**src/rtl/scan_sequencer.sv**
```systemverilog
// scan_sequencer
//   Sequential address generator for a downstream N-bit decoder. Steps a
//   select through 0..2^N-1, holding each value for dwell+1 cycles, in
//   single-pass or continuous mode, with start/stop control and status pulses.
//
// Ports
//   clk    : system clock, rising edge
//   rst    : asynchronous active-high reset
//   start  : start request, accepted only in IDLE when stop is low
//   stop   : abort request, returns to IDLE on the next edge
//   mode   : 0 = single pass, 1 = continuous (latched on accepted start)
//   dwell  : extra hold cycles per slot (latched on accepted start)
//   sel    : current slot index (decoder a)
//   sel_en : slot valid (decoder enable), identical to busy
//   busy   : high while scanning
//   done   : one-cycle pulse after a single pass completes
//   wrap   : one-cycle pulse on the first cycle of slot 0 after a wrap
module scan_sequencer #(
  parameter int N       = 3,
  parameter int DWELL_W = 8
) (
  input  logic               clk,
  input  logic               rst,
  input  logic               start,
  input  logic               stop,
  input  logic               mode,
  input  logic [DWELL_W-1:0] dwell,
  output logic [N-1:0]       sel,
  output logic               sel_en,
  output logic               busy,
  output logic               done,
  output logic               wrap
);

  typedef enum logic {
    IDLE = 1'b0,
    SCAN = 1'b1
  } state_t;

  state_t             state_q, state_d;
  logic [N-1:0]       sel_q, sel_d;
  logic               busy_q, busy_d;
  logic               done_q, done_d;
  logic               wrap_q, wrap_d;
  logic [DWELL_W-1:0] cnt_q, cnt_d;
  logic [DWELL_W-1:0] dwell_q, dwell_d;
  logic               mode_q, mode_d;

  always_ff @(posedge clk or posedge rst) begin
    if (rst) begin
      state_q <= IDLE;
      sel_q   <= '0;
      busy_q  <= 1'b0;
      done_q  <= 1'b0;
      wrap_q  <= 1'b0;
      cnt_q   <= '0;
      dwell_q <= '0;
      mode_q  <= 1'b0;
    end else begin
      state_q <= state_d;
      sel_q   <= sel_d;
      busy_q  <= busy_d;
      done_q  <= done_d;
      wrap_q  <= wrap_d;
      cnt_q   <= cnt_d;
      dwell_q <= dwell_d;
      mode_q  <= mode_d;
    end
  end

  always_comb begin
    state_d = state_q;
    sel_d   = sel_q;
    busy_d  = busy_q;
    cnt_d   = cnt_q;
    dwell_d = dwell_q;
    mode_d  = mode_q;
    done_d  = 1'b0;
    wrap_d  = 1'b0;

    unique case (state_q)
      IDLE: begin
        if (start && !stop) begin
          state_d = SCAN;
          mode_d  = mode;
          dwell_d = dwell;
          sel_d   = '0;
          busy_d  = 1'b1;
          cnt_d   = '0;
        end
      end
      SCAN: begin
        // stop outranks slot advance, wrap and completion
        if (stop) begin
          state_d = IDLE;
          sel_d   = '0;
          busy_d  = 1'b0;
          cnt_d   = '0;
        end else if (cnt_q == dwell_q) begin
          cnt_d = '0;
          if (sel_q == '1) begin
            sel_d = '0;
            if (mode_q) begin
              wrap_d = 1'b1;
            end else begin
              state_d = IDLE;
              busy_d  = 1'b0;
              done_d  = 1'b1;
            end
          end else begin
            sel_d = sel_q + N'(1);
          end
        end else begin
          cnt_d = cnt_q + DWELL_W'(1);
        end
      end
      default: state_d = IDLE;
    endcase
  end

  assign sel    = sel_q;
  assign sel_en = busy_q;
  assign busy   = busy_q;
  assign done   = done_q;
  assign wrap   = wrap_q;

endmodule

```
**config.mk**
```make
export PLATFORM = asap7
export DESIGN_NAME = scan_sequencer
export DESIGN_NICKNAME = d
export VERILOG_FILES = /design/src/rtl/scan_sequencer.sv
export SDC_FILE = /design/constraint.sdc
export NUM_CORES = 1
export LEC_CHECK = 0
export BUFFER_PORTS_ARGS = -buffer_cell BUFx2_ASAP7_75t_R
export CORE_MARGIN = 1.5
export CORE_UTILIZATION = 53
export CORNER = WC
export DETAILED_ROUTE_END_ITERATION = 16
export PLACE_DENSITY = 0.74
export SKIP_CTS_REPAIR_TIMING = 1
export SLEW_MARGIN = 20
export SYNTH_ARGS = -nofsm -noshare
export SYNTH_HDL_FRONTEND = slang
export SYNTH_SLANG_ARGS = --single-unit
```
**constraint.sdc**
```tcl
# times in ps, capacitances in fF
create_clock -name clk -period 340 [get_ports clk]
set_input_delay 51 -clock clk [delete_from_list [all_inputs] [get_ports clk]]
set_output_delay 51 -clock clk [all_outputs]
set_load 2 [all_outputs]
```
==> results.txt, run 1 <==
----------------------------------------------------
[Worst setup path]
  Highest net fanout along the worst path ... 4
  Arrival time at the worst endpoint ... roughly 420 ps
  Endpoint kind of the worst setup timing path ... flip-flop
  Worst setup path class ... flip-flop to flip-flop
  Critical path startpoint category ... flip-flop
  Data required time at the worst endpoint ... between 300 and 400 ps

[Timing]
  Share of the cycle needed by the critical path after routing ... 108%
  Final critical-path required period ... around 370 ps
  Number of failing hold endpoints at the final stage ... 0
  Final slew viol count ... 0
  Unrepaired setup endpoints after global routing ... yes
  Worst slew margin ... between 50% and 60%
  Endpoints failing setup ... 15
  Final Skew ... about 7.5 ps
  Transition time at the pin with the least slew margin ... 141 ps
  Maximum clock rate ... 2.73 GHz
  Setup ws final ... -26.1 ps

[Yosys]
  Post-synthesis sequential area ratio ... roughly 40%
  Prevailing post-synth register cell ... DFFASRHQNx1_ASAP7_75t_R
  Most common cell in the synthesized netlist ... DFFASRHQNx1_ASAP7_75t_R
  Leading area contributor after synthesis ... DFFASRHQNx1_ASAP7_75t_R
  Post-Synthesis Cell Area ... roughly 23 µm²
  Average instance area after synthesis ... between 0.1 and 0.15 µm²
  Area share of the largest cell type after synthesis ... between 40 and 50%
  Number of instances in the synthesized netlist ... 153
  Yosys warning count ... 1
  Synth Register Bits ... 24
  Top cells by instance count after synthesis ... 24 x DFFASRHQNx1_ASAP7_75t_R, 22 x INVx1_ASAP7_75t_R, 12 x OA21x2_ASAP7_75t_R
  Synth async-reset ratio ... between 90% and 100%
  Number of different library cells in the post-synthesis netlist ... 25
  Cell types with the largest area share after synthesis ... DFFASRHQNx1_ASAP7_75t_R 40%, XNOR2x2_ASAP7_75t_R 5.6%, OA21x2_ASAP7_75t_R 5.4%, BUFx6f_ASAP7_75t_R 5.1%, AO31x2_ASAP7_75t_R 5.1%

[Floorplanning]
  Floorplan die height ... approximately 9.5 µm
  Area of the die ... between 90 and 100 µm²
  Core Area ... approximately 41 µm²
  # rows ... 23
  Starting Density ... a little under three fifths
  Number of top-level design ports ... 20
  Die X ... roughly 9.5 µm

[Global routing]
  Gr ovfl total ... 0
  Busiest layer in global routing ... M2
  M4 Resource Use GR ... between 1.5 and 2%
  Largest net degree at the start of global routing ... 19
  Wire length of the first global-routing pass ... 662 µm
  Grt M2 use ... roughly an eighth
  Total global routing track utilization ... 5.70%
  M3 capacity usage during global routing ... about an eighth
  Via count of the first global-routing pass ... roughly 1400

[Placed design]
  DP Worst Slack ... -22.8 ps
  Placed instance count ... roughly 250
  Number of port buffers ... 19
  Estimated wirelength of the detail-placed design ... 315 µm
  Global placement routability congestion ... 0.501

[Detailed routing]
  WL per Instance ... 1.57 µm
  Initial DRC count ... 15
  Final WL ... roughly 420 µm
  Vias after detailed routing ... approximately 1600
  Number of vias per cell after detailed routing ... approximately 6.0
  Residual DRC ... 0
  Number of routed nets with antenna violations ... 0
  Detailed Routing Iterations Pass 1 ... 3

[Finish]
  Filler-free cell count of the finished design ... 270
  Fraction of final layout cells sized beyond drive strength 1 ... around half
  Fill cells ... between 200 and 250
  Final net count ... roughly 240
  Synthesis-to-layout area growth ... 24.2%
  Antenna Cells ... 0

[CTS]
  Sinks on Clock Net ... 24
  Worst-skew pair later-pin latency ... between 70 and 80 ps
  Max Root-Sink Buffers ... 2
  Number of buffers added by the clock tree synthesis step ... 3
  Clock-pin transition on the worst setup and hold timing paths ... ~64 ps
  Clock tree from TritonCTS ... done
  CTS root buf ... BUFx2_ASAP7_75t_R
  Depth of the CTS H-tree ... 1

[Power]
  Leakage power total ... ~290 nW
  Net switching share of the total power ... between 30% and 40%
  Clock group share of total power ... roughly 13%
  Part of the power in registers ... a little over a third
  Worst vdd ir ... 4.12 mV
  P_int ... between 0.15 and 0.2 mW
  Combinational cell fraction of total power ... between 50 and 60%
  Power per Cell Area ... ~9600 nW/µm²
  Switching power ... roughly 0.095 mW

[Hold path]
  Min-Delay Path Class ... input port to asynchronous set/reset pin

[Run status]
  Violations in the final reports ... negative setup slack
  Result of the run ... finished with violations

[Job]
  Number of maximum-capacitance constraint violations ... 0

----------------------------------------------------
-- cells in the final DEF, fill, tap and decap left out, types with 2 or more instances in the layout --
cell                     instances
XOR2x2_ASAP7_75t_R               7
AO211x2_ASAP7_75t_R              2
AO21x1_ASAP7_75t_R               5
TIEHIx1_ASAP7_75t_R             24
BUFx2_ASAP7_75t_R               58
OR3x1_ASAP7_75t_R               10
OR4x2_ASAP7_75t_R                2
AO31x2_ASAP7_75t_R               5
OA211x2_ASAP7_75t_R              7
NAND2x1_ASAP7_75t_R             11
OA21x2_ASAP7_75t_R              12
INVx2_ASAP7_75t_R                2
DFFASRHQNx1_ASAP7_75t_R         24
OR4x1_ASAP7_75t_R                5
XNOR2x2_ASAP7_75t_R              8
BUFx3_ASAP7_75t_R                2
AND4x2_ASAP7_75t_R               2
NOR2x1_ASAP7_75t_R               3
AND5x1_ASAP7_75t_R               4
INVx1_ASAP7_75t_R               20
AND2x2_ASAP7_75t_R               4
-- flip-flops by register name, summed over array words and instances (netlist names) --
signal,cells
dwell_q,8
cnt_q,8
wrap,1
busy,1
sel,3
state_q,1
done,1
mode_q,1
-- cell families (layout without fill, tap and decap cells) --
logic type | Yosys count | in the layout | share of synthesized area, %
xor gates and xnor gates | 16 | 16 | 11.4
buffers and inverters | 36 | 84 | 11.3
and+or+nand+nor | 42 | 42 | 17.4
DFF | 24 | 24 | 40.1
AOI/OAI and AO/OA | 34 | 34 | 19.7
other | 1 | 24 | 0.193
-- layer usage --
metal	vias to the layer above	wire (µm)	part of all wire, %
M4	11	29	6.8
M5	0	17	4.0
M6	0	0	0
M1	629	-	-
M3	81	212	50
M2	891	164	39
M7	-	0	0
-- worst max-delay path, stage by stage, from the launching register on --
cell                     delay (ps)
DFFASRHQNx1_ASAP7_75t_R         126
XNOR2x2_ASAP7_75t_R              54
AND4x2_ASAP7_75t_R               58
AND5x1_ASAP7_75t_R               66
AO211x2_ASAP7_75t_R              39
-- path summary, 6_finish.rpt --
path	startpoint	to	slack [ps]	cells past startpoint
hold reg to reg	mode_q	mode_q	109	2
setup / recovery	cnt_q[1]	sel[1]	-26	4
hold / removal	rst	wrap	18	3
setup reg to reg	cnt_q[1]	sel[1]	-26	4
max in group asynchronous	rst	cnt_q[0]	200	4
min in group clk	dwell[7]	dwell_q[7]	24	3
-- stage by stage --
stage | hold slack (ps) | utilization (%) | TNS [ps] | cell area (µm²) | power (mW)
2_1_floorplan | 65.8 | - | -365 | 23.8 | 0.210
3_3_place_gp | 87.9 | 65.0 | -189 | 26.4 | 0.228
3_5_place_dp | 89.2 | 65.0 | -215 | 26.4 | 0.231
4_1_cts | -8.36 | 65.9 | -353 | 26.8 | 0.265
5_1_grt | 16.9 | 69.5 | -363 | 28.2 | 0.282
6_report | 18.1 | 69.5 | -286 | 28.2 | 0.272
-- area by class of cell --
type	count	area, µm²	area share [%]
timing repair buffer	58	4.30	15.2
clock buffer	4	0.394	1.40
multi-input combinational	92	11.0	39.1
sequential	24	9.10	32.2
tie	24	1.05	3.72
tap	46	1.34	4.75
inverter	22	0.991	3.51
-- power groups by stage --
stage / sequential, mW / combinational, mW / clock (mW)
finish: 0.0978 / 0.139 / 0.0348
global route: 0.0991 / 0.146 / 0.0371
CTS: 0.0985 / 0.132 / 0.0353
detailed placement: 0.100 / 0.131 / 0
global placement: 0.0999 / 0.129 / 0
floorplan: 0.102 / 0.108 / 0
Note: power is estimated with default switching activity, not from simulation.
==> inputs of run 2 (changes only) <==
--- a/config.mk
+++ b/config.mk
@@ -10,7 +10,7 @@
 export CORE_UTILIZATION = 53
 export CORNER = WC
 export DETAILED_ROUTE_END_ITERATION = 16
-export PLACE_DENSITY = 0.74
+export PLACE_DENSITY = 0.84
 export SKIP_CTS_REPAIR_TIMING = 1
 export SLEW_MARGIN = 20
 export SYNTH_ARGS = -nofsm -noshare
==> run 2 against run 1 <==
  * The flow still finishes with violations (negative setup slack)
  * Wire length up 1.7%
  * Fmax down 1.8%
  * Total power down 1.4%
  * Clock skew down 0.44 ps
  * Critical path type unchanged
  * Highest routed layer unchanged
==> results.txt, run 2 (synthesis results as in run 1) <==
----------------------------------------------------
[Worst setup path]
  List of cells traversed by the critical path ... XOR2x2 > OR4x1 > OR4x2 > AO211x2
  Endpoint kind of the worst setup timing path ... flip-flop
  Critical path startpoint category ... flip-flop
  Slowest-stage cell, CP ... DFFASRHQNx1_ASAP7_75t_R
  Worst stage delay on the critical path ... between 100 and 150 ps
  Data required time at the worst endpoint ... approximately 410 ps
  Highest net fanout along the worst path ... 5
  Worst setup path class ... flip-flop to flip-flop
  Arrival time at the worst endpoint ... 444 ps

[Timing]
  Hold Worst Slack ... ~6.3 ps
  Unrepaired setup endpoints after global routing ... yes
  Worst slew margin ... between 50% and 60%
  Transition time at the pin with the least slew margin ... ~160 ps
  Endpoints failing setup ... 15
  Setup ws final ... -32.7 ps
  Number of failing hold endpoints at the final stage ... 0
  Final slew viol count ... 0
  Share of the cycle needed by the critical path after routing ... 110%
  Final Skew ... slightly above 7 ps
  Final critical-path required period ... ~370 ps
  Maximum clock rate ... between 2 and 3 GHz

[Floorplanning]
  Area of the die ... slightly above 90 µm²
  Number of top-level design ports ... 20
  # rows ... 23
  Floorplan die height ... roughly 9.5 µm
  Die X ... roughly 9.5 µm
  Starting Density ... between 50% and 60%
  Core Area ... around 41 µm²

[Detailed routing]
  Residual DRC ... 0
  Number of vias per cell after detailed routing ... around 6.2
  WL per Instance ... about 1.6 µm
  Initial DRC count ... 28
  Number of routed nets with antenna violations ... 0
  Detailed Routing Iterations Pass 1 ... 2
  M4 WL ... between 30 and 40 µm
  Routed wl M3 ... around 230 µm
  Vias after detailed routing ... 1668
  Final WL ... about 430 µm
  M2 Wirelength ... between 150 and 200 µm

[CTS]
  Depth of the CTS H-tree ... 1
  Number of buffers added by the clock tree synthesis step ... 3
  Sinks on Clock Net ... 24
  Worst-skew pair later-pin latency ... around 70 ps
  CTS root buf ... BUFx2_ASAP7_75t_R
  Clock tree from TritonCTS ... done
  Clock-pin transition on the worst setup and hold timing paths ... about 58 ps
  Max Root-Sink Buffers ... 2

[Finish]
  Final net count ... ~240
  Antenna Cells ... 0
  Most used cells in the layout excluding fill and tap cells ... 54 x BUFx2_ASAP7_75t_R, 24 x DFFASRHQNx1_ASAP7_75t_R, 24 x TIEHIx1_ASAP7_75t_R
  Most frequent standard cell in the layout excluding fill and tap cells ... BUFx2_ASAP7_75t_R
  Fraction of final layout cells sized beyond drive strength 1 ... around 52%
  Synthesis-to-layout area growth ... 25.9%
  Filler-free cell count of the finished design ... about 270

[Global routing]
  Wire length of the first global-routing pass ... ~630 µm
  Via count of the first global-routing pass ... between 1000 and 1500
  Gr ovfl total ... 0
  Largest net degree at the start of global routing ... 19
  Total global routing track utilization ... approximately 5.5%

[Placed design]
  Number of port buffers ... 19
  Placed instance count ... 249
  Global placement routability congestion ... ~0.50
  Estimated wirelength of the detail-placed design ... between 300 and 400 µm

[Power]
  Worst vdd ir ... between 3 and 4 mV
  Power per Cell Area ... ~9400 nW/µm²
  Tot Pwr ... roughly 0.27 mW
  Leakage power total ... 289 nW

[Run status]
  Result of the run ... finished with violations
  Violations in the final reports ... negative setup slack

[Hold path]
  Min-Delay Path Class ... input port to asynchronous set/reset pin

[Job]
  Number of maximum-capacitance constraint violations ... 0

----------------------------------------------------
[run 2: cell types whose count changed in the layout (fill, tap and decap cells not counted), sizes merged]
cell  before  now
BUF       62   59
OA21      12   13
[run 2: path summary, 6_finish.rpt]
path                               start         end  slack, ps  cells after the start
worst max-delay path            cnt_q[3]      sel[2]        -33                      4
worst min-delay path                 rst    cnt_q[3]          6                      2
worst max register to register  cnt_q[3]      sel[2]        -33                      4
worst min register to register      busy        busy        116                      2
max in group asynchronous            rst      mode_q        212                      3
min in group clk                dwell[7]  dwell_q[7]         28                      3
[run 2: power by group]
group          total [mW]  switching [mW]  internal (mW)
logic               0.144          0.0592         0.0844
clock network      0.0254          0.0182        0.00718
registers          0.0989          0.0193         0.0795
[run 2: stage by stage]
| step | setup WS [ps] | cell area, µm² | setup TNS (ps) | utilization (%) |
|---|---|---|---|---|
| CTS | -33.1 | 26.8 | -412 | 65.9 |
| global route | -39.8 | 28.6 | -455 | 70.5 |
| finish | -32.7 | 28.6 | -384 | 70.5 |
| detailed placement | -26.5 | 26.5 | -307 | 65.4 |
| global placement | -22.0 | 26.5 | -228 | 65.4 |
| floorplan | -38.1 | 23.8 | -365 | - |
[run 2: cell type report]
cell class | count | area (µm²)
clock buffers | 3 | 0.219
multi-input cells | 93 | 11.7
repair buffers | 56 | 4.18
flip-flops and latches | 24 | 9.10
tie cells | 24 | 1.05
inverters | 22 | 0.991
well taps | 46 | 1.34
fillers | 203 | 12.0
[run 2: worst max-delay path, delay by kind of cell, from the launching register on]
kind / cells / cell delay [ps]
xor gates and xnor gates: 1 / 55
AOI/OAI and AO/OA: 1 / 38
DFF: 1 / 126
and+or+nand+nor: 2 / 154
[run 2: layer usage]
layer | vias up | GRT usage, % | part of all wire (%)
M4 | 13 | 1.96 | 8.1
M5 | 0 | 1.94 | 2.8
M2 | 930 | 11.5 | 36
M7 | - | 0 | 0
M6 | 0 | 0 | 0
M3 | 98 | 11.3 | 53
M1 | 627 | - | -
